This run uses the IHP SG13G2 PDK with a modified .lib file. The gates' delay, capacitance and power values were changed, so the results differ from those of the original IHP SG13G2. The other PDK files (.lef, .gds, wire RC) are unchanged.

File: src/rtl/eth_rx_frame_parser.sv
`timescale 1ns/1ps
// eth_rx_frame_parser
// GMII receive parser. It strips the preamble and SFD, then tags each frame byte
// with its field and delays it through a 4-deep pipe so that the FCS bytes can be
// retagged once RX_DV falls. It also produces a per-frame CRC, length and rx_er
// verdict.
//
// state    | meaning
// IDLE     | waiting for RX_DV to rise
// PREAMBLE | receiving 0x55 bytes (1..7) until the SFD
// DA       | post-SFD bytes 1-6
// SA       | post-SFD bytes 7-12
// LEN_TYPE | post-SFD bytes 13-14
// PAYLOAD  | post-SFD bytes 15 onward (FCS is only known when RX_DV falls)
// ERROR    | bad preamble or RX_DV already high out of reset; drop until RX_DV low
module eth_rx_frame_parser #(
  parameter int pDATA_WIDTH        = 8,
  parameter int pMIN_PACKET_LENGHT = 64,
  parameter int pMAX_PACKET_LENGHT = 1536
) (
  input  logic                   iclk,
  input  logic                   i_rst,
  input  logic                   irx_dv,
  input  logic [pDATA_WIDTH-1:0] irx_d,
  input  logic                   irx_er,
  output logic                   o_rx_dv,
  output logic [pDATA_WIDTH-1:0] o_rx_d,
  output logic                   o_rx_er,
  output logic [2:0]             o_fsm_state,
  output logic [10:0]            o_byte_cnt,
  output logic                   o_frame_done,
  output logic                   o_frame_good,
  output logic                   o_crc_err,
  output logic                   o_len_err
);

  localparam logic [31:0] CRC_POLY    = 32'hEDB88320;
  localparam logic [31:0] CRC_RESIDUE = 32'hDEBB20E3;
  localparam logic [10:0] MIN_LEN     = 11'(pMIN_PACKET_LENGHT);
  localparam logic [10:0] MAX_LEN     = 11'(pMAX_PACKET_LENGHT);
  localparam logic [10:0] CNT_SAT     = 11'h7FF;

  typedef enum logic [2:0] {
    ST_IDLE = 3'd0, ST_PRE = 3'd1, ST_DA = 3'd2, ST_SA = 3'd3,
    ST_LT   = 3'd4, ST_PL  = 3'd5, ST_FCS = 3'd6, ST_ERR = 3'd7
  } state_e;

  state_e                 state_q, state_d;
  logic [2:0]             pre_left_q, pre_left_d;
  logic                   dv_prev_q;
  logic [10:0]            cnt_q;
  logic [31:0]            crc_q;
  logic                   er_q;
  logic                   pv_q [4];
  logic [pDATA_WIDTH-1:0] pd_q [4];
  logic                   pe_q [4];
  logic [2:0]             pt_q [4];
  logic [10:0]            pend_cnt_q;
  logic                   pend_crc_err_q, pend_er_q;
  logic [1:0]             drain_q;
  logic                   done_q, good_q, crc_err_q, len_err_q;
  logic [10:0]            byte_cnt_q;
  logic                   in_frame, fwd, eof, sfd, pend_len_err;

  function automatic logic [31:0] crc_upd(input logic [31:0] c, input logic [pDATA_WIDTH-1:0] d);
    logic [31:0] r;
    r = c;
    for (int i = 0; i < pDATA_WIDTH; i++)
      r = (r[0] ^ d[i]) ? ((r >> 1) ^ CRC_POLY) : (r >> 1);
    return r;
  endfunction

  // State register; dv_prev resets high so RX_DV already asserted at release is not a rise
  always_ff @(posedge iclk or posedge i_rst) begin
    if (i_rst) begin
      state_q    <= ST_IDLE;
      pre_left_q <= 3'd0;
      dv_prev_q  <= 1'b1;
    end else begin
      state_q    <= state_d;
      pre_left_q <= pre_left_d;
      dv_prev_q  <= irx_dv;
    end
  end

  // Next-state logic; pre_left counts down the 0x55 bytes still allowed
  always_comb begin
    state_d    = state_q;
    pre_left_d = pre_left_q;
    case (state_q)
      ST_IDLE: if (irx_dv) begin
        if (!dv_prev_q && irx_d == 8'h55) begin
          state_d    = ST_PRE;
          pre_left_d = 3'd6;
        end else begin
          state_d = ST_ERR;
        end
      end
      ST_PRE: begin
        if (!irx_dv)                                 state_d = ST_IDLE;
        else if (irx_d == 8'hD5)                     state_d = ST_DA;
        else if (irx_d == 8'h55 && pre_left_q != 0)  pre_left_d = pre_left_q - 3'd1;
        else                                         state_d = ST_ERR;
      end
      ST_DA:   if (!irx_dv) state_d = ST_IDLE; else if (cnt_q == 11'd5)  state_d = ST_SA;
      ST_SA:   if (!irx_dv) state_d = ST_IDLE; else if (cnt_q == 11'd11) state_d = ST_LT;
      ST_LT:   if (!irx_dv) state_d = ST_IDLE; else if (cnt_q == 11'd13) state_d = ST_PL;
      ST_PL:   if (!irx_dv) state_d = ST_IDLE;
      ST_ERR:  if (!irx_dv) state_d = ST_IDLE;
      default: state_d = ST_IDLE;
    endcase
  end

  // FSM-derived strobes and the visible field tag (FCS overrides the head entry on RX_DV fall)
  always_comb begin
    in_frame = (state_q == ST_DA) || (state_q == ST_SA) || (state_q == ST_LT) || (state_q == ST_PL);
    fwd      = in_frame && irx_dv;
    eof      = in_frame && !irx_dv;
    sfd      = (state_q == ST_PRE) && irx_dv && (irx_d == 8'hD5);
    if (pv_q[3]) o_fsm_state = eof ? ST_FCS : pt_q[3];
    else         o_fsm_state = state_q;
  end

  // Four-stage delay pipe; the entries still inside are retagged FCS when the frame ends
  always_ff @(posedge iclk or posedge i_rst) begin
    if (i_rst) begin
      for (int i = 0; i < 4; i++) begin
        pv_q[i] <= 1'b0;
        pd_q[i] <= '0;
        pe_q[i] <= 1'b0;
        pt_q[i] <= ST_IDLE;
      end
    end else begin
      pv_q[0] <= fwd;
      pd_q[0] <= fwd ? irx_d : '0;
      pe_q[0] <= fwd & irx_er;
      pt_q[0] <= fwd ? state_q : ST_IDLE;
      for (int i = 1; i < 4; i++) begin
        pv_q[i] <= pv_q[i-1];
        pd_q[i] <= pd_q[i-1];
        pe_q[i] <= pe_q[i-1];
        pt_q[i] <= (eof && pv_q[i-1]) ? ST_FCS : pt_q[i-1];
      end
    end
  end

  // Per-frame byte count, CRC and sticky rx_er, restarted at every SFD
  always_ff @(posedge iclk or posedge i_rst) begin
    if (i_rst) begin
      cnt_q <= 11'd0;
      crc_q <= 32'hFFFFFFFF;
      er_q  <= 1'b0;
    end else if (sfd) begin
      cnt_q <= 11'd0;
      crc_q <= 32'hFFFFFFFF;
      er_q  <= 1'b0;
    end else if (fwd) begin
      if (cnt_q != CNT_SAT) cnt_q <= cnt_q + 11'd1;
      crc_q <= crc_upd(crc_q, irx_d);
      er_q  <= er_q | irx_er;
    end
  end

  assign pend_len_err = (pend_cnt_q < MIN_LEN) || (pend_cnt_q > MAX_LEN);

  // Verdict: snapshot at RX_DV fall, publish once the pipe has drained, so a following frame can start
  always_ff @(posedge iclk or posedge i_rst) begin
    if (i_rst) begin
      pend_cnt_q     <= 11'd0;
      pend_crc_err_q <= 1'b0;
      pend_er_q      <= 1'b0;
      drain_q        <= 2'd0;
      done_q         <= 1'b0;
      good_q         <= 1'b0;
      crc_err_q      <= 1'b0;
      len_err_q      <= 1'b0;
      byte_cnt_q     <= 11'd0;
    end else begin
      done_q <= 1'b0;
      if (eof) begin
        pend_cnt_q     <= cnt_q;
        pend_crc_err_q <= (crc_q != CRC_RESIDUE);
        pend_er_q      <= er_q;
        drain_q        <= 2'd3;
      end else if (drain_q != 2'd0) begin
        drain_q <= drain_q - 2'd1;
        if (drain_q == 2'd1) begin
          done_q     <= 1'b1;
          byte_cnt_q <= pend_cnt_q;
          crc_err_q  <= pend_crc_err_q;
          len_err_q  <= pend_len_err;
          good_q     <= !pend_crc_err_q && !pend_len_err && !pend_er_q;
        end
      end
    end
  end

  assign o_rx_dv      = pv_q[3];
  assign o_rx_d       = pd_q[3];
  assign o_rx_er      = pe_q[3];
  assign o_byte_cnt   = byte_cnt_q;
  assign o_frame_done = done_q;
  assign o_frame_good = good_q;
  assign o_crc_err    = crc_err_q;
  assign o_len_err    = len_err_q;

endmodule
File: config.mk
export PLATFORM = ihp-sg13g2
export DESIGN_NAME = eth_rx_frame_parser
export DESIGN_NICKNAME = d
export VERILOG_FILES = /design/src/rtl/eth_rx_frame_parser.sv
export SDC_FILE = /design/constraint.sdc
export NUM_CORES = 1
export LEC_CHECK = 0
export CORE_ASPECT_RATIO = 1.5
export CORE_MARGIN = 20
export CORE_UTILIZATION = 40
export CTS_CLUSTER_SIZE = 8
export DETAILED_ROUTE_END_ITERATION = 8
export DONT_BUFFER_PORTS = 1
export LIB_FILES = /design/modified/sg13g2_stdcell_typ_1p20V_25C.lib
export PLACE_DENSITY = 0.67
export SETUP_SLACK_MARGIN = 0.1
export SLEW_MARGIN = 10
export SYNTH_ARGS = -nofsm -noshare
export SYNTH_HDL_FRONTEND = slang
export SYNTH_SLANG_ARGS = --single-unit
File: constraint.sdc
create_clock -name iclk -period 5.7 [get_ports iclk]
set_clock_uncertainty 0.05 [all_clocks]
set_input_delay 0.57 -clock iclk [delete_from_list [all_inputs] [get_ports iclk]]
set_output_delay 0.57 -clock iclk [all_outputs]
set_load 0.05 [all_outputs]
File: ihp-sg13g2_excerpts/config.mk
# From ihp-sg13g2/config.mk (excerpt)
# A value set with ?= is a default, which the design's own settings replace.
export DONT_USE_CELLS += \
sg13g2_lgcp_1 \
sg13g2_sighold \
sg13g2_slgcp_1 \
sg13g2_dfrbp_2
export MIN_ROUTING_LAYER    ?= Metal2
export MAX_ROUTING_LAYER    ?= Metal5
File: ihp-sg13g2_excerpts/tech.lef
# From ihp-sg13g2/lef/sg13g2_tech.lef (excerpt)
LAYER Metal1
  TYPE ROUTING ;
  DIRECTION HORIZONTAL ;
  PITCH 0.42 ;
  WIDTH 0.16 ;
END Metal1
LAYER Metal2
  TYPE ROUTING ;
  DIRECTION VERTICAL ;
  PITCH 0.48 ;
  WIDTH 0.20 ;
END Metal2
LAYER Metal3
  TYPE ROUTING ;
  DIRECTION HORIZONTAL ;
  PITCH 0.42 ;
  WIDTH 0.20 ;
END Metal3
LAYER Metal4
  TYPE ROUTING ;
  DIRECTION VERTICAL ;
  PITCH 0.48 ;
  WIDTH 0.20 ;
END Metal4
LAYER Metal5
  TYPE ROUTING ;
  DIRECTION HORIZONTAL ;
  PITCH 0.42 ;
  WIDTH 0.20 ;
END Metal5
# From ihp-sg13g2/lef/sg13g2_stdcell.lef (excerpt)
SITE CoreSite
  CLASS CORE ;
  SIZE 0.48 BY 3.78 ;
END CoreSite
File: ihp-sg13g2_excerpts/setRC.tcl
# From ihp-sg13g2/setRC.tcl (excerpt)
# Resistance in kohm and capacitance in pF, per um of wire. Final timing uses extracted values instead.
set_layer_rc -layer Metal2 -resistance 2.53519E-03 -capacitance 1.69121E-04
set_layer_rc -layer Metal3 -resistance 1.54329E-03 -capacitance 1.82832E-04
set_layer_rc -layer Metal4 -resistance 6.31424E-04 -capacitance 1.66454E-04
set_layer_rc -layer Metal5 -resistance 6.84051E-04 -capacitance 8.57431E-05
set_wire_rc -signal -resistance 2.07259E-03 -capacitance 1.73072E-04
set_wire_rc -clock -resistance 2.48603E-03 -capacitance 1.44812E-04
File: ihp-sg13g2_excerpts/modified/cells.lib
/* Modified .lib (not the original IHP SG13G2 values) */
/* An excerpt, not the whole library; the values are the modified ones that the flow read. It holds,
   for a selection of cell families, the type with the most total area after synthesis (run 1). Some
   cells of the worst setup path after layout (run 1) are included. Delay tables are given for some
   arcs of that path, cut to the rows and columns near its slews and loads. Of an arc's conditions,
   only those that set its delay on the path are kept. The other tables are samples, cut to their
   first index points. Everything else is left out. */
/* /design/modified/sg13g2_stdcell_typ_1p20V_25C.lib (modified) */
library (sg13g2_stdcell_typ_1p20V_25C) {
  delay_model : table_lookup;
  capacitive_load_unit (1,pf);
  leakage_power_unit : "1pW";
  time_unit : "1ns";
  voltage_unit : "1V";
  nom_voltage : 1.2;
  power_lut_template (POWER_7x7ds1) {
    variable_1 : input_transition_time;
    variable_2 : total_output_net_capacitance;
  }
  lu_table_template (TIMING_DELAY_7x7ds1) {
    variable_1 : input_net_transition;
    variable_2 : total_output_net_capacitance;
  }
  power_lut_template (passive_POWER_7x1ds1) {
    variable_1 : input_transition_time;
  }
  cell (sg13g2_a21o_1) {
    area : 12.7008;
    pin (X) {
      direction : "output";
      function : "((A1*A2)+B1)";
      max_capacitance : 0.3;
      timing () {
        related_pin : "A2";
        timing_sense : positive_unate;
        timing_type : combinational;
        when : "!B1";
        cell_rise (TIMING_DELAY_7x7ds1) {
          index_1 ("0.0966, 0.174");
          index_2 ("0.001, 0.0234, 0.039");
          values ( \
            "0.140314, 0.224817, 0.277061", \
            "0.169183, 0.25499, 0.30732" \
          );
        }
      }
    }
    pin (A1) {
      direction : "input";
      capacitance : 0.00217406;
      rise_capacitance : 0.00216798;
      fall_capacitance : 0.00218015;
    }
    pin (A2) {
      direction : "input";
      capacitance : 0.00224587;
      rise_capacitance : 0.00228111;
      fall_capacitance : 0.00221062;
    }
    pin (B1) {
      direction : "input";
      capacitance : 0.0021053;
      rise_capacitance : 0.00215677;
      fall_capacitance : 0.00205385;
    }
  }
  cell (sg13g2_a21oi_1) {
    area : 9.072;
    cell_leakage_power : 109.898;
    pin (Y) {
      direction : "output";
      function : "!((A1*A2)+B1)";
      max_capacitance : 0.3;
    }
    pin (A1) {
      direction : "input";
      capacitance : 0.00241114;
      rise_capacitance : 0.00238874;
      fall_capacitance : 0.00243354;
    }
    pin (A2) {
      direction : "input";
      capacitance : 0.00243959;
      rise_capacitance : 0.00247666;
      fall_capacitance : 0.00240253;
    }
    pin (B1) {
      direction : "input";
      capacitance : 0.00230263;
      rise_capacitance : 0.00235904;
      fall_capacitance : 0.00224623;
    }
  }
  cell (sg13g2_and2_1) {
    area : 9.072;
    cell_leakage_power : 172.013;
    pin (X) {
      direction : "output";
      function : "(A*B)";
      max_capacitance : 0.3;
      timing () {
        related_pin : "A";
        timing_sense : positive_unate;
        timing_type : combinational;
        cell_rise (TIMING_DELAY_7x7ds1) {
          index_1 ("0.0186, 0.0966");
          index_2 ("0.001, 0.0234");
          values ( \
            "0.0994462, 0.202623", \
            "0.147731, 0.252368" \
          );
        }
      }
    }
    pin (A) {
      direction : "input";
      capacitance : 0.00236458;
      rise_capacitance : 0.00236626;
      fall_capacitance : 0.00236289;
    }
    pin (B) {
      direction : "input";
      capacitance : 0.00235859;
      rise_capacitance : 0.00240823;
      fall_capacitance : 0.00230895;
    }
  }
  cell (sg13g2_buf_1) {
    area : 7.2576;
    cell_leakage_power : 93.7694;
    pin (X) {
      direction : "output";
      function : "A";
      max_capacitance : 0.3;
      timing () {
        related_pin : "A";
        timing_sense : positive_unate;
        timing_type : combinational;
        cell_rise (TIMING_DELAY_7x7ds1) {
          index_1 ("0.0186, 0.0966, 0.174");
          index_2 ("0.001, 0.0234");
          values ( \
            "0.0651082, 0.151063", \
            "0.108696, 0.195489", \
            "0.135962, 0.22372" \
          );
        }
      }
    }
    pin (A) {
      direction : "input";
      capacitance : 0.00190125;
      rise_capacitance : 0.00192589;
      fall_capacitance : 0.0018766;
    }
  }
  cell (sg13g2_dfrbpq_1) {
    area : 48.9888;
    cell_leakage_power : 668.776;
    pin (Q) {
      direction : "output";
      function : "IQ";
      max_capacitance : 0.3;
      timing () {
        related_pin : "CLK";
        timing_sense : non_unate;
        timing_type : rising_edge;
        cell_rise (TIMING_DELAY_7x7ds1) {
          index_1 ("0.0186, 0.0966");
          index_2 ("0.001, 0.0234, 0.039");
          values ( \
            "0.206332, 0.292454, 0.349631", \
            "0.255926, 0.342807, 0.400137" \
          );
        }
      }
    }
    pin (CLK) {
      direction : "input";
      capacitance : 0.00204956;
      rise_capacitance : 0.00219732;
      fall_capacitance : 0.00187718;
      internal_power () {
        rise_power (passive_POWER_7x1ds1) {
          index_1 ("0.0186, 0.0966, 0.174");
          values ( \
            "0.0119305, 0.0115133, 0.0115419" \
          );
        }
      }
    }
    pin (D) {
      direction : "input";
      capacitance : 0.00105052;
      rise_capacitance : 0.00104305;
      fall_capacitance : 0.00105799;
    }
    pin (RESET_B) {
      direction : "input";
      capacitance : 0.00376413;
      rise_capacitance : 0.00377148;
      fall_capacitance : 0.003758;
    }
    ff (IQ,IQN) {
      clear : "RESET_B'";
      clocked_on : "CLK";
      next_state : "D";
    }
  }
  cell (sg13g2_inv_1) {
    area : 5.4432;
    cell_leakage_power : 53.5527;
    pin (Y) {
      direction : "output";
      function : "!(A)";
      max_capacitance : 0.3;
      timing () {
        related_pin : "A";
        timing_sense : negative_unate;
        timing_type : combinational;
        cell_rise (TIMING_DELAY_7x7ds1) {
          index_1 ("0.0186, 0.0966");
          index_2 ("0.001, 0.0234, 0.039");
          values ( \
            "0.0382503, 0.157908, 0.238335", \
            "0.0740901, 0.236925, 0.320556" \
          );
        }
      }
    }
    pin (A) {
      direction : "input";
      capacitance : 0.00252336;
      rise_capacitance : 0.0025689;
      fall_capacitance : 0.00247782;
    }
  }
  cell (sg13g2_mux2_1) {
    area : 18.144;
    cell_leakage_power : 339.948;
    pin (X) {
      direction : "output";
      function : "(!S*A0)+(S*A1)";
      max_capacitance : 0.3;
      timing () {
        related_pin : "A0";
        timing_sense : positive_unate;
        timing_type : combinational;
        cell_rise (TIMING_DELAY_7x7ds1) {
          index_1 ("0.0186, 0.0966");
          index_2 ("0.001, 0.0234, 0.039");
          values ( \
            "0.129863, 0.245946, 0.318912", \
            "0.188239, 0.304869, 0.377993" \
          );
        }
      }
    }
    pin (A0) {
      direction : "input";
      capacitance : 0.00208541;
      rise_capacitance : 0.00211726;
      fall_capacitance : 0.00205356;
    }
    pin (A1) {
      direction : "input";
      capacitance : 0.00216346;
      rise_capacitance : 0.00219518;
      fall_capacitance : 0.00213174;
    }
    pin (S) {
      direction : "input";
      capacitance : 0.00378773;
      rise_capacitance : 0.00382244;
      fall_capacitance : 0.00375302;
    }
  }
  cell (sg13g2_nand2_1) {
    area : 7.2576;
    cell_leakage_power : 94.2449;
    pin (Y) {
      direction : "output";
      function : "!(A*B)";
      max_capacitance : 0.3;
      timing () {
        related_pin : "A";
        timing_sense : negative_unate;
        timing_type : combinational;
        cell_rise (TIMING_DELAY_7x7ds1) {
          index_1 ("0.0186, 0.0966, 0.174");
          index_2 ("0.001, 0.0234, 0.039");
          values ( \
            "0.0272616, 0.104232, 0.156115", \
            "0.0524467, 0.155416, 0.209149", \
            "0.0650152, 0.19597, 0.256121" \
          );
        }
      }
    }
    pin (A) {
      direction : "input";
      capacitance : 0.00259734;
      rise_capacitance : 0.00263488;
      fall_capacitance : 0.0025598;
    }
    pin (B) {
      direction : "input";
      capacitance : 0.00268031;
      rise_capacitance : 0.00278643;
      fall_capacitance : 0.00257418;
    }
  }
  cell (sg13g2_nor2_1) {
    area : 7.2576;
    cell_leakage_power : 86.2404;
    pin (Y) {
      direction : "output";
      function : "!(A+B)";
      max_capacitance : 0.3;
      timing () {
        related_pin : "A";
        timing_sense : negative_unate;
        timing_type : combinational;
        cell_rise (TIMING_DELAY_7x7ds1) {
          index_1 ("0.0186, 0.0966");
          index_2 ("0.001, 0.0234, 0.039");
          values ( \
            "0.0453037, 0.18675, 0.283712", \
            "0.0708594, 0.220363, 0.317651" \
          );
        }
      }
    }
    pin (A) {
      direction : "input";
      capacitance : 0.0031319;
      rise_capacitance : 0.00310255;
      fall_capacitance : 0.00316126;
    }
    pin (B) {
      direction : "input";
      capacitance : 0.00300663;
      rise_capacitance : 0.00308255;
      fall_capacitance : 0.0029307;
    }
  }
  cell (sg13g2_o21ai_1) {
    area : 9.072;
    cell_leakage_power : 164.632;
    pin (Y) {
      direction : "output";
      function : "!((A1+A2)*B1)";
      max_capacitance : 0.3;
      timing () {
        related_pin : "A1";
        timing_sense : negative_unate;
        timing_type : combinational;
        cell_rise (TIMING_DELAY_7x7ds1) {
          index_1 ("0.0186, 0.0966, 0.174");
          index_2 ("0.001, 0.0234, 0.039");
          values ( \
            "0.0661731, 0.221391, 0.327674", \
            "0.0943948, 0.253472, 0.360035", \
            "0.112745, 0.280927, 0.387881" \
          );
        }
      }
      internal_power () {
        related_pin : "B1";
        rise_power (POWER_7x7ds1) {
          index_1 ("0.0186, 0.0966, 0.174");
          index_2 ("0.001, 0.0234");
          values ( \
            "0.00302075, 0.00393678", \
            "0.00274719, 0.00351578", \
            "0.00301166, 0.00325777" \
          );
        }
      }
    }
    pin (A1) {
      direction : "input";
      capacitance : 0.00232637;
      rise_capacitance : 0.00239028;
      fall_capacitance : 0.00226245;
    }
    pin (A2) {
      direction : "input";
      capacitance : 0.00230501;
      rise_capacitance : 0.002434;
      fall_capacitance : 0.00217603;
    }
    pin (B1) {
      direction : "input";
      capacitance : 0.00221464;
      rise_capacitance : 0.00227674;
      fall_capacitance : 0.00215255;
    }
  }
  cell (sg13g2_or2_1) {
    area : 9.072;
    cell_leakage_power : 105.703;
    pin (X) {
      direction : "output";
      function : "(A+B)";
      max_capacitance : 0.3;
      timing () {
        related_pin : "A";
        timing_sense : positive_unate;
        timing_type : combinational;
        cell_rise (TIMING_DELAY_7x7ds1) {
          index_1 ("0.0186, 0.0966, 0.174");
          index_2 ("0.001, 0.0234, 0.039");
          values ( \
            "0.0614397, 0.133352, 0.180694", \
            "0.101948, 0.174431, 0.22183", \
            "0.128072, 0.201502, 0.248857" \
          );
        }
      }
    }
    pin (A) {
      direction : "input";
      capacitance : 0.00170344;
      rise_capacitance : 0.00169692;
      fall_capacitance : 0.00170995;
    }
    pin (B) {
      direction : "input";
      capacitance : 0.00158501;
      rise_capacitance : 0.00162078;
      fall_capacitance : 0.00154924;
    }
  }
  cell (sg13g2_xnor2_1) {
    area : 14.5152;
    cell_leakage_power : 282.412;
    pin (Y) {
      direction : "output";
      function : "!(A^B)";
      max_capacitance : 0.3;
      timing () {
        related_pin : "A";
        timing_sense : non_unate;
        timing_type : combinational;
        cell_rise (TIMING_DELAY_7x7ds1) {
          index_1 ("0.0186, 0.0966, 0.174");
          index_2 ("0.039, 0.0648");
          values ( \
            "0.414521, 0.637668", \
            "0.463319, 0.686605", \
            "0.506165, 0.729538" \
          );
        }
      }
      timing () {
        related_pin : "B";
        timing_sense : positive_unate;
        timing_type : combinational;
        when : "A";
        cell_rise (TIMING_DELAY_7x7ds1) {
          index_1 ("0.174, 0.3294, 0.6408, 1.263");
          index_2 ("0.001, 0.0234, 0.039");
          values ( \
            "0.182519, 0.286356, 0.351475", \
            "0.227749, 0.335333, 0.400139", \
            "0.290741, 0.408374, 0.473456", \
            "0.373197, 0.509379, 0.576129" \
          );
        }
      }
      timing () {
        related_pin : "B";
        timing_sense : non_unate;
        timing_type : combinational;
        cell_rise (TIMING_DELAY_7x7ds1) {
          index_1 ("0.0966, 0.174, 0.3294, 0.6408");
          index_2 ("0.001, 0.0234, 0.039");
          values ( \
            "0.113159, 0.324334, 0.459804", \
            "0.139781, 0.375746, 0.512668", \
            "0.175812, 0.465747, 0.615309", \
            "0.224749, 0.6037, 0.786454" \
          );
        }
      }
      internal_power () {
        related_pin : "B";
        rise_power (POWER_7x7ds1) {
          index_1 ("0.0186, 0.0966, 0.174");
          index_2 ("0.001, 0.0234, 0.039");
          values ( \
            "0.0114547, 0.0114071, 0.0111472", \
            "0.0109692, 0.0111962, 0.011141", \
            "0.0109772, 0.0112162, 0.0111371" \
          );
        }
      }
    }
    pin (A) {
      direction : "input";
      capacitance : 0.00416012;
      rise_capacitance : 0.00418469;
      fall_capacitance : 0.00413556;
    }
    pin (B) {
      direction : "input";
      capacitance : 0.00376535;
      rise_capacitance : 0.00378111;
      fall_capacitance : 0.00374959;
    }
  }
}
Results with the modified .lib:
* After elaboration in Yosys (flattened, before gate mapping) *
Cells that the tools add are included.
W data, S select, Z words.

storage, ports and cells
  output and inout bits = 28
  logic and storage cells = 157
  register bits = 133
  input port bits = 12

operators by class
  order comparisons = 2
  muxes and demuxes = 46
  $add $sub $neg = 3
  bitwise operators = 19
  reduce and logical (&&, ||, !) cells = 32
  equality and inequality tests = 24

operators by type and width
  operator                 count
  $mux W32                 10
  $not A13 Y14             8
  $mux W3                  23
  $mux W11                 3
  $ne A32 B32 Y1 const B   1
  $eq A11 B4 Y1 const B    2
  $pmux W3 S6              1
  $ne A2 B2 Y1 const B     6
  $reduce_and A6 Y1        2
  $add A11 B1 Y11 const B  1
  $eq A11 B3 Y1 const B    1
  $gt A11 B11 Y1 const B   1
  $logic_and A1 B1 Y1      11
  $lt A11 B7 Y1 const B    1
  $ne A11 B11 Y1 const B   1
  $reduce_bool A2 Y1       5
  $eq A3 B3 Y1 const B     3
  $ne A3 B3 Y1 const B     3
  $eq A8 B7 Y1 const B     1
  $eq A8 B8 Y1 const B     1
  $mux W8                  1
  $xor A1 B1 Y1            8
  $eq A3 B2 Y1 const B     2
  $pmux W3 S2              1
  17 further kinds         29

* Depth between registers and ports, before layout *
Gate-level depths: netlist (run 1).

  word-level depth = 18
  depth in mapped cells = 10
  mapped depth without buffers = 6

* Worst setup path after synthesis (run 1) *
OpenSTA, ideal clock, no wires.

  path type = in2out
  start = in irx_dv
  end = out o_fsm_state[1]
  required time = 5080 ps
  path buffers = 3
  arrival = 1684 ps
  stages on the path = 7
  setup slack = 3396 ps
  path through = buf_1 -> inv_1 -> and2_1 -> buf_1 -> buf_1 -> o21ai_1 -> o21ai_1

on the way
  longest elaborated chain between the ends = 4

ends and longest elaborated chain
  item                  RTL line  RTL
  from (decl)           23        input logic irx_dv,
  $logic_not A1 Y1      118       eof = in_frame && !irx_dv;
  $logic_and A1 B1 Y1   118
  $mux W3 (2 in a row)  120       if (pv_q[3]) o_fsm_state = eof ? ST_FCS : pt_q[3];
  to (decl)             29        output logic [2:0] o_fsm_state,

Every way passes these cells.

* Worst setup path after layout (run 1) *
  start = reg crc_q[3]
  end = reg crc_q[22]

on the way
  longest elaborated chain between the ends = 13

ends and longest elaborated chain
  item                           RTL line  RTL
  from (decl)                    52        logic [31:0] crc_q;
  from (signal assigned)         159       crc_q <= crc_upd(crc_q, irx_d);
  $mux W32 * (3 in a row)        69        r = (r[0] ^ d[i]) ? ((r >> 1) ^ CRC_POLY) : (r >> 1);
  $xor A1 B1 Y1 *                69
  $mux W32 * (2 in a row)        69
  $not A13 Y14 (no source line)  --
  $mux W32 *                     69
  $not A13 Y14 (no source line)  --
  $mux W32 * (2 in a row)        69
  $mux W32 *                     157       end else if (fwd) begin
  $mux W32 *                     153       end else if (sfd) begin

Mark *: on every way between the ends. The rest lies on a longest branch, timed or not. The select of a mux whose other input is x is not followed.
A chain may end at the register's enable or synchronous reset.

* Use of the excerpt's cells after synthesis (run 1) *
cells by type
  cell type         count  area (µm²)
  dfrbpq_1          133    6515.5
  xnor2_1           61     885.4
  o21ai_1           50     453.6
  nand2_1           60     435.5
  mux2_1            22     399.2
  buf_1             43     312.1
  a21oi_1           23     208.7
  and2_1            20     181.4
  nor2_1            22     159.7
  inv_1             22     119.8
  a21o_1            8      101.6
  or2_1             4      36.3
  other types (12)  91     992.3
  all cells         559    10801.0

* Worst setup path after layout (run 1), arc by arc *
Extracted parasitics: loads include the wires, and delays are computed at the effective capacitance, not at the whole load.

start of the path
  path type = reg2reg
  launch clock arrival = 0.4580 ns

arc by arc
  cell type  pins      transitions   input wire delay (ns)  slew at the input (ns)  load (pF)  arc delay (ns)  arrival at the output (ns)
  dfrbpq_1   CLK -> Q  rise -> rise  0.0000                 0.0288                  0.0156     0.2690          0.7270
  xnor2_1    A -> Y    rise -> rise  0.0002                 0.0946                  0.0397     0.4676          1.1948
  xnor2_1    B -> Y    rise -> rise  0.0010                 0.5185                  0.0262     0.5796          1.7755
  xnor2_1    B -> Y    rise -> rise  0.0003                 0.4752                  0.0207     0.4898          2.2656
  xnor2_1    B -> Y    rise -> rise  0.0005                 0.4159                  0.0055     0.2674          2.5334
  xnor2_1    B -> Y    rise -> rise  0.0001                 0.1995                  0.0039     0.2032          2.7367
  a21o_1     A2 -> X   rise -> rise  0.0000                 0.1404                  0.0018     0.1596          2.8964

at the end point
  arrival = 2.8964 ns
  required time = 5.9561 ns
  setup slack = 3.0597 ns

Results with the modified .lib:
==> results of run 1 <==
==> kinds of logic after synthesis <==
| logic type | synth area share |
|---|---|
| DFF | 0.603 |
| muxes | 0.0370 |
| buffers and inverters | 0.0400 |
| AOI/OAI and AO/OA | 0.0761 |
| xor gates and xnor gates | 0.101 |
| and+or+nand+nor | 0.143 |
==> how the worst min path moves through the flow <==
stage	cells past startpoint	slack [ps]	to
2_1_floorplan	0	190	o_rx_d[0]$_DFF_PP0_
3_3_place_gp	0	200	pd_q[12]$_DFF_PP0_
3_5_place_dp	0	190	pd_q[12]$_DFF_PP0_
4_1_cts	1	160	pd_q[24]$_DFF_PP0_
5_1_grt	1	150	pd_q[27]$_DFF_PP0_
6_report	1	190	pd_q[27]$_DFF_PP0_
==> through the flow <==
step / worst slack, ps / instance area [sq um]
after floorplan: 1520 / 10800
after global routing: 2890 / 12400
after CTS: 3110 / 12400
after detailed placement: 2920 / 10900
after global placement: 2950 / 10900
final: 3060 / 12400
==> final cells by class <==
type	count	area, sq um
clock buffers	54	1550
fillers	1498	13900
inverters	22	120
multi-input cells	361	3850
flip-flops and latches	133	6520
repair buffers	50	363
==> sequential cells by signal (all words and copies together) (netlist names), 8 cells and up <==
name	cells
cnt_q	11
pt_q	12
pend_cnt_q	11
o_rx_d	8
o_byte_cnt	11
crc_q	32
pd_q	24
==> power by group through the flow <==
| stage | logic [mW] | registers [mW] | clock network [mW] |
|---|---|---|---|
| 4_1_cts | 1.24 | 2.01 | 1.41 |
| 2_1_floorplan | 1.05 | 1.94 | 0 |
| 3_3_place_gp | 1.22 | 2.01 | 0 |
| 6_report | 1.25 | 2.00 | 1.40 |
| 5_1_grt | 1.36 | 2.03 | 1.46 |
| 3_5_place_dp | 1.23 | 2.02 | 0 |
==> cells in the mapped netlist, drive strengths merged <==
| library cell | number |
|---|---|
| a21o | 8 |
| a21oi | 23 |
| a221oi | 1 |
| a22oi | 4 |
| and2 | 20 |
| and3 | 5 |
| and4 | 4 |
| buf | 43 |
| dfrbpq | 133 |
| inv | 22 |
| mux2 | 22 |
| nand2 | 60 |
| nand2b | 9 |
| nand3 | 22 |
| nand3b | 2 |
| nand4 | 8 |
| nor2 | 22 |
| nor2b | 6 |
| nor3 | 7 |
| nor4 | 9 |
| o21ai | 50 |
| or2 | 4 |
| xnor2 | 61 |
| xor2 | 14 |
==> worst reg2reg max path, delay by kind of cell, from the launching register on <==
| family | cells | stage delay, ps |
|---|---|---|
| DFF | 1 | 270 |
| AOI/OAI and AO/OA | 1 | 160 |
| xor gates and xnor gates | 5 | 2010 |
==> cell usage in the layout, fill, tap and decap left out, drive strengths merged <==
master  netlist  layout
xor2         14      14
nor4          9       9
nand2        60      60
or2           4       4
xnor2        61      61
a21oi        23      23
nand4         8       8
and4          4       4
o21ai        50      50
a22oi         4       4
nor2         22      22
and2         20      20
dfrbpq      133     133
buf          43     104
and3          5       5
nor3          7       7
nand3b        2       2
inv          22      22
a221oi        1       1
mux2         22      22
nand3        22      22
nand2b        9       9
nor2b         6       6
a21o          8       8
==> per-layer routing <==
metal	vias to the layer above	global-route usage	share of wire
Metal5	-	0	0
Metal4	0	0.00657	0.062
Metal3	112	0.0780	0.37
Metal2	1938	0.168	0.56
Metal1	2084	-	-
==> impl_metrics.ini, run 1 <==
[clock_tree]
cts_root_buffer = buf_8
postCtsSetupBuffers = 0
cts_sinks = 133
clkTransAtPathRegs_ps = 30
cts_tree = built
hold_buffers = 0
clkLatencyLatePin_ps = 460
h-tree-depth = 5
cts_resized = 0
cts_inserted_buffers = 49
cts_buffer_depth = 3

[placement]
hpwlAfterDp_mm = 13.7
io_buffer_count = 0
dp.cells = 566
gp_congestion = 0.501

[detailed_routing]
metal3WireLength_mm = 6.78
ant_nets = 0
drt-total-wl_mm = 18.1
drt-metal2-wl_mm = 10.2
drt_iter0_drc = 146
wl_per_cell_um = 29.3
viasPerCell = 6.67
wl_metal4_mm = 1.13
drc = 0
vias = 4134
first_pass_iters = 4

[synthesis]
ys_ff_latch = 133
synth_area_leader_cell = dfrbpq_1
synthTopCellsByArea = dfrbpq_1 60%, xnor2_1 8.2%, o21ai_1 4.2%
netlist.area_leader.share = 0.603
synth.distinct_cells = 24
synthesis.area_sq_um = 10800
synth-seq-area-share = 0.603
avgSynthCellArea_sq_um = 19.3
syn-instance-count = 559
synth_fp_nets = 571
ys_warn_count = 1

[critical_path]
r2r_end = crc_q[22]$_DFFE_PP1P_
cp.depth = 6
path_delay_family = XOR/XNOR gates
cp_common_cell = xnor2_1
end_kind = flop
startpoint_type = flop
reg2reg_depth = 6
critPathBufInv = 0
cp.required_ps = 5960
cp.arrival_ps = 2900
endpoint = crc_q[22]$_DFFE_PP1P_
rrSetupSlack_ps = 3060
slowest_delay_ps = 580
critical_path_class = flop to flop
reg2reg_from = crc_q[3]$_DFFE_PP1P_
crit_chain = xnor2_1, xnor2_1, xnor2_1, xnor2_1, xnor2_1, a21o_1
cp_slowest_cell = xnor2_1
crit_path_max_fanout = 6
crit_start = crc_q[3]$_DFFE_PP1P_

[finish]
area_growth_pct = 14.8
layout-drive-gt1-share = 0.0871
finalNonFillerCells = 620
diodes = 0
nets = 629
fin_util = 0.471

[power]
internal_power_mw = 3.62
total_power_mw = 4.65
vdd_ir_drop_max_uv = 3370
combPwrFrac = 0.269
p_sw_mw = 1.03
p_seq_frac = 0.430
power_density_nw_per_um2 = 375
switching_share = 0.221
pwr-share-clk = 0.301
p_leak_nw = 1370

[grt]
overflow = 0
grt_pass1_wl_mm = 28.8
grt_max_degree = 17
grt_usage = 0.0602
grt_pass1_vias = 4253
antenna_found_initial = 0

[sta]
setup_tns_ps = 0
report.final.setup_viol = 0
worstMarginPinSlew_ps = 563
whs_ps = 186
max_freq_mhz = 379
drv_slew = 0
drv_fanout = 1
max-slew-margin-rel = 0.776
period_minus_slack_ps = 2640
period_share = 0.463
hold_viol_final = 0
rsz0062_at_grt = no

[min_path]
min_from = irx_d[3]
hold_class = input pin to flop

[job]
maxCapViolations = 0

[die]
die_w_um = 174
die-area_sq_um = 42000
ios = 40
dieHeight_um = 241
core_sq_um = 26300
taps = 0
rows = 52
start_util = 0.410

[status]
violations = max-fanout violations
status = finished with violations
Note: power is estimated with default switching activity, not from simulation.
==> run 2: changes to the inputs <==
--- a/config.mk
+++ b/config.mk
@@ -12,7 +12,7 @@
 export DETAILED_ROUTE_END_ITERATION = 8
 export DONT_BUFFER_PORTS = 1
 export LIB_FILES = /design/modified/sg13g2_stdcell_typ_1p20V_25C.lib
-export PLACE_DENSITY = 0.67
+export PLACE_DENSITY = 0.69
 export SETUP_SLACK_MARGIN = 0.1
 export SLEW_MARGIN = 10
 export SYNTH_ARGS = -nofsm -noshare
==> constraint.sdc (replaced) <==
create_clock -name iclk -period 2.3 [get_ports iclk]
set_clock_uncertainty 0.05 [all_clocks]
set_input_delay 0.23 -clock iclk [delete_from_list [all_inputs] [get_ports iclk]]
set_output_delay 0.23 -clock iclk [all_outputs]
set_load 0.05 [all_outputs]
Results with the modified .lib:
==> run 2 against run 1 <==
The run still ends with max-fanout violations unresolved. Fmax increased by 28%. Clock power increased by 150%. Sequential cell count unchanged. Critical path type unchanged. Critical endpoint is now crc_q[14]$_DFFE_PP1P_.
==> impl_metrics.ini, run 2 (synthesized netlist as in run 1, its figures left out) <==
[status]
status = finished with violations
violations = max-fanout violations

[sta]
setup_ws_ps = 236
rsz0062_at_grt = no
hold_viol_final = 0
max_freq_mhz = 484
drv_fanout = 1
drv_slew = 0
report.final.setup_viol = 0
max-slew-margin-rel = 0.779
period_share = 0.898
period_minus_slack_ps = 2060
worstMarginPinSlew_ps = 553
setup_tns_ps = 0

[detailed_routing]
drt-metal2-wl_mm = 10.8
viasPerCell = 6.54
first_pass_iters = 4
wl_metal4_um = 879
ant_nets = 0
metal3WireLength_mm = 6.77
vias = 4237
drt-total-wl_mm = 18.5
wl_per_cell_um = 28.5
drc = 0
drt_iter0_drc = 228

[finish]
nFillCells = 1469
layout-drive-gt1-share = 0.0864
regMostFlops = crc_q
nets = 657
final_cell_mix = 133 x dfrbpq_1, 68 x buf_1, 61 x xnor2_1, 60 x nand2_1, 50 x o21ai_1
fin_area_sq_um = 12700
area_growth_pct = 17.6
mostFrequentLayoutCell = dfrbpq_1
multi_input_area_sq_um = 3850
seqCellArea_sq_um = 6520
largestRegisters = crc_q: 32 flops, pd_q: 24 flops, pt_q: 12 flops
diodes = 0
largest_register_ff_count = 32

[clock_tree]
clkTransAtPathRegs_ps = 30
cts_sinks = 133
clkLatencyLatePin_ps = 470
h-tree-depth = 5
cts_root_buffer = buf_8
cts_inserted_buffers = 49
cts_tree = built
cts_buffer_depth = 3

[die]
taps = 0
start_util = 0.410
die-area_sq_um = 42000
ios = 40
core_sq_um = 26300
rows = 52
dieHeight_um = 241
die_w_um = 174

[power]
pwr-share-clk = 0.299
power_density_nw_per_um2 = 912
vdd_ir_drop_max_uv = 13800
p_seq_frac = 0.427
switching_share = 0.219
internal_power_mw = 9.05
combPwrFrac = 0.273
p_sw_mw = 2.53
total_power_mw = 11.6
p_leak_nw = 1350

[critical_path]
cp.arrival_ps = 2310
r2r_end = crc_q[14]$_DFFE_PP1P_
crit_path_max_fanout = 4
startpoint_type = flop
cp.required_ps = 2540
slowest_delay_ps = 390
rrSetupSlack_ps = 240
reg2reg_depth = 7
end_kind = flop
crit_start = crc_q[1]$_DFFE_PP1P_
reg2reg_from = crc_q[1]$_DFFE_PP1P_
crit_chain = xnor2_1, buf_1, xor2_1, xor2_1, xnor2_1, nand2_1, o21ai_1
cp_slowest_cell = xor2_1
critical_path_class = flop to flop
endpoint = crc_q[14]$_DFFE_PP1P_

[placement]
dpl_cell_area_sq_um = 11000
dp_slack_ps = 277
gp_congestion = 0.498
hpwlAfterDp_mm = 13.4
io_buffer_count = 0

[grt]
antenna_found_initial = 0
grt_usage = 0.0609
grt_max_degree = 17
grt_pass1_vias = 4255
grt_pass1_wl_mm = 29.3
overflow = 0

[min_path]
hold_class = input pin to flop

[job]
maxCapViolations = 0
-- run 2: cell types whose count changed in the layout (fill, tap and decap cells not counted), sizes merged --
cell	before	now
buf	104	122
dlygate4sd3	0	10
-- run 2: metrics by stage --
step / hold slack (ps) / utilization / cells
5_1_grt: 35.8 / 0.483 / 648
6_report: 48.2 / 0.483 / 648
4_1_cts: 31.4 / 0.481 / 644
3_3_place_gp: 194 / 0.416 / 580
3_5_place_dp: 194 / 0.416 / 580
2_1_floorplan: 193 / - / 559
-- run 2: worst min-delay path by stage --
stage,start,to,slack (ps),depth (start not counted)
floorplan,pd_q[8]$_DFF_PP0_,o_rx_d[0]$_DFF_PP0_,190,0
global placement,pd_q[23]$_DFF_PP0_,pd_q[15]$_DFF_PP0_,190,0
detailed placement,pd_q[31]$_DFF_PP0_,pd_q[23]$_DFF_PP0_,190,0
CTS,irx_dv,cnt_q[9]$_DFFE_PP0P_,30,3
global route,irx_dv,cnt_q[9]$_DFFE_PP0P_,40,3
finish,irx_dv,cnt_q[9]$_DFFE_PP0P_,50,3
-- run 2: area by class of cell --
type / count / share of cell area
Timing Repair Buffer: 78 / 0.0517
Clock buffer: 54 / 0.122
Sequential cell: 133 / 0.513
Multi-Input combinational cell: 361 / 0.303
Inverter: 22 / 0.0100
-- run 2: power groups by stage --
| stage | sequential (mW) | clock, mW | combinational (mW) |
|---|---|---|---|
| after global routing | 5.01 | 3.61 | 3.43 |
| after detailed placement | 4.99 | 0 | 3.08 |
| after CTS | 4.96 | 3.49 | 3.12 |
| after global placement | 4.97 | 0 | 3.02 |
| after floorplan | 4.78 | 0 | 2.60 |
| final | 4.95 | 3.47 | 3.17 |
-- run 2: critical path, delay by kind of cell (launching register included) --
family	cells	cell delay, ps
AO/OA/AOI/OAI	1	50
flip-flops	1	270
buffers and inverters	1	220
XOR/XNOR	4	1200
AND/OR/NAND/NOR	1	110
-- run 2: what timing repair did --
action	CTS	global route
resized for setup	0	1
hold buffers	10	0
endpoints found under the setup margin	0	7
hold endpoints to repair	14	0
setup buffers	0	4
-- run 2: per-layer routing --
| metal | up-vias | share of wire | global-route usage |
|---|---|---|---|
| Metal5 | - | 0.00097 | 0 |
| Metal4 | 2 | 0.048 | 0.00550 |
| Metal3 | 147 | 0.37 | 0.0777 |
| Metal2 | 1953 | 0.59 | 0.173 |
| Metal1 | 2135 | - | - |
==> run 3: changes to the inputs <==
--- a/config.mk
+++ b/config.mk
@@ -12,7 +12,7 @@
 export DETAILED_ROUTE_END_ITERATION = 8
 export DONT_BUFFER_PORTS = 1
 export LIB_FILES = /design/modified/sg13g2_stdcell_typ_1p20V_25C.lib
-export PLACE_DENSITY = 0.69
+export PLACE_DENSITY_LB_ADDON = 0.05
 export SETUP_SLACK_MARGIN = 0.1
 export SLEW_MARGIN = 10
 export SYNTH_ARGS = -nofsm -noshare
Results with the modified .lib:
==> run 3 against run 2 <==
Routed wire length up 6.3%. Highest routed layer is now Metal4. Fmax grew 0.95%. Die area unchanged. Global-route usage increased by 0.37 points. Sequential cell count unchanged. Sequential power is essentially flat. Combinational power rose by 3%. First-iteration DRC count decreased by 19%. Design area rose by 0.91%. The run still ends with max-fanout violations unresolved. Critical path depth is 1 lower. Worst hold slack improved by 62 ps. Count of clock-buffer cells in the layout did not move.
==> impl_metrics.ini, run 3 (synthesized netlist as in run 1, its figures left out) <==
[power]
total_power_mw = 11.7
p_leak_nw = 1340
power_density_nw_per_um2 = 912
vdd_ir_drop_max_uv = 11300

[die]
ios = 40
taps = 0
core_sq_um = 26300
start_util = 0.410
die_w_um = 174
rows = 52
die-area_sq_um = 42000
dieHeight_um = 241

[sta]
hold_viol_final = 0
setup_ws_ps = 255
whs_ps = 110
max-slew-margin-rel = 0.778
report.final.setup_viol = 0
period_minus_slack_ps = 2050
setup_tns_ps = 0
max_freq_mhz = 489
drv_fanout = 1
rsz0062_at_grt = no
drv_slew = 0
worstMarginPinSlew_ps = 555
period_share = 0.889

[grt]
grt_usage = 0.0646
grt_pass1_vias = 4237
grt_pass1_wl_mm = 30.4
antenna_found_initial = 0
overflow = 0
grt_max_degree = 17

[critical_path]
critical_path_class = flop to flop
cp.arrival_ps = 2300
r2r_end = crc_q[22]$_DFFE_PP1P_
rrSetupSlack_ps = 250
startpoint_type = flop
cp.required_ps = 2560
crit_path_max_fanout = 4
reg2reg_depth = 6
end_kind = flop
reg2reg_from = crc_q[2]$_DFFE_PP1P_

[detailed_routing]
drc = 0
vias = 4130
first_pass_iters = 4
drt_iter0_drc = 184
drt-metal2-wl_mm = 11.4
wl_metal4_um = 348
viasPerCell = 6.28
drt-total-wl_mm = 19.7
metal3WireLength_mm = 7.87
wl_per_cell_um = 29.9
ant_nets = 0

[finish]
nFillCells = 1460
mostFrequentLayoutCell = dfrbpq_1
final_cell_mix = 133 x dfrbpq_1, 68 x buf_1, 61 x xnor2_1, 60 x nand2_1, 50 x o21ai_1
diodes = 0
layout-drive-gt1-share = 0.0988
finalNonFillerCells = 658
nets = 667
seqCellArea_sq_um = 6520
multi_input_area_sq_um = 3860
area_growth_pct = 18.7
largest_register_ff_count = 32
largestRegisters = crc_q: 32 flops, pd_q: 24 flops, pt_q: 12 flops
regMostFlops = crc_q

[clock_tree]
cts_buffer_depth = 3
cts_root_buffer = buf_8
cts_inserted_buffers = 49
cts_sinks = 133
cts_tree = built
clkTransAtPathRegs_ps = 30
h-tree-depth = 5
clkLatencyLatePin_ps = 460

[placement]
gp_congestion = 0.495
hpwlAfterDp_mm = 14.5
dp.cells = 587
io_buffer_count = 0
dp_slack_ps = 233

[min_path]
min_from = irx_d[7]
hold_class = input pin to flop
hold_end = state_q[0]$_DFFE_PP0P_
whs_path_depth = 3

[status]
violations = max-fanout violations
status = finished with violations

[job]
maxCapViolations = 0
## run 3: how the worst max path moves through the flow
stage	startpoint	to	slack, ps	cells after the start
final	crc_q[2]$_DFFE_PP1P_	crc_q[22]$_DFFE_PP1P_	250	6
after global routing	cnt_q[2]$_DFFE_PP0P_	cnt_q[3]$_DFFE_PP0P_	100	7
after CTS	cnt_q[2]$_DFFE_PP0P_	cnt_q[3]$_DFFE_PP0P_	180	7
after detailed placement	cnt_q[2]$_DFFE_PP0P_	cnt_q[3]$_DFFE_PP0P_	230	7
after global placement	cnt_q[2]$_DFFE_PP0P_	cnt_q[5]$_DFFE_PP0P_	270	7
after floorplan	cnt_q[2]$_DFFE_PP0P_	cnt_q[5]$_DFFE_PP0P_	310	10
## run 3: stage by stage
stage / instance area [sq um] / util
after CTS: 12800 / 0.486
after floorplan: 10800 / -
after global placement: 11000 / 0.419
final: 12800 / 0.487
after global routing: 12800 / 0.487
after detailed placement: 11000 / 0.419
## run 3: routing by layer
layer | vias up | GRT usage | part of all wire
Metal4 | 0 | 0 | 0.018
Metal1 | 2165 | - | -
Metal2 | 1912 | 0.178 | 0.58
Metal3 | 53 | 0.0910 | 0.40
Metal5 | - | 0 | 0
## run 3: final cells by class
type,instances,share of cell area
Timing Repair Buffer,88,0.0600
Clock buffer,54,0.121
Multi-Input combinational cell,361,0.301
Inverter,22,0.00977
Sequential cell,133,0.508
## run 3: what timing repair did
action                     CTS  global route
setup endpoints to repair    0             7
resized for setup            0             4
hold endpoints to repair    19             0
hold buffers                13             0
setup buffers                0             4
## run 3: worst max-delay path: stages (launching register included)
cell      delay [ps]
dfrbpq_1         250
xnor2_1          300
xnor2_1          300
xnor2_1          380
xnor2_1          250
xnor2_1          190
a21o_1           160
## run 3: report_power, final
group          switching (mW)  total, mW  internal, mW
clock network           0.710       3.48          2.77
logic                    1.42       3.27          1.84
registers               0.437       4.94          4.51
total                    2.57       11.7          9.12
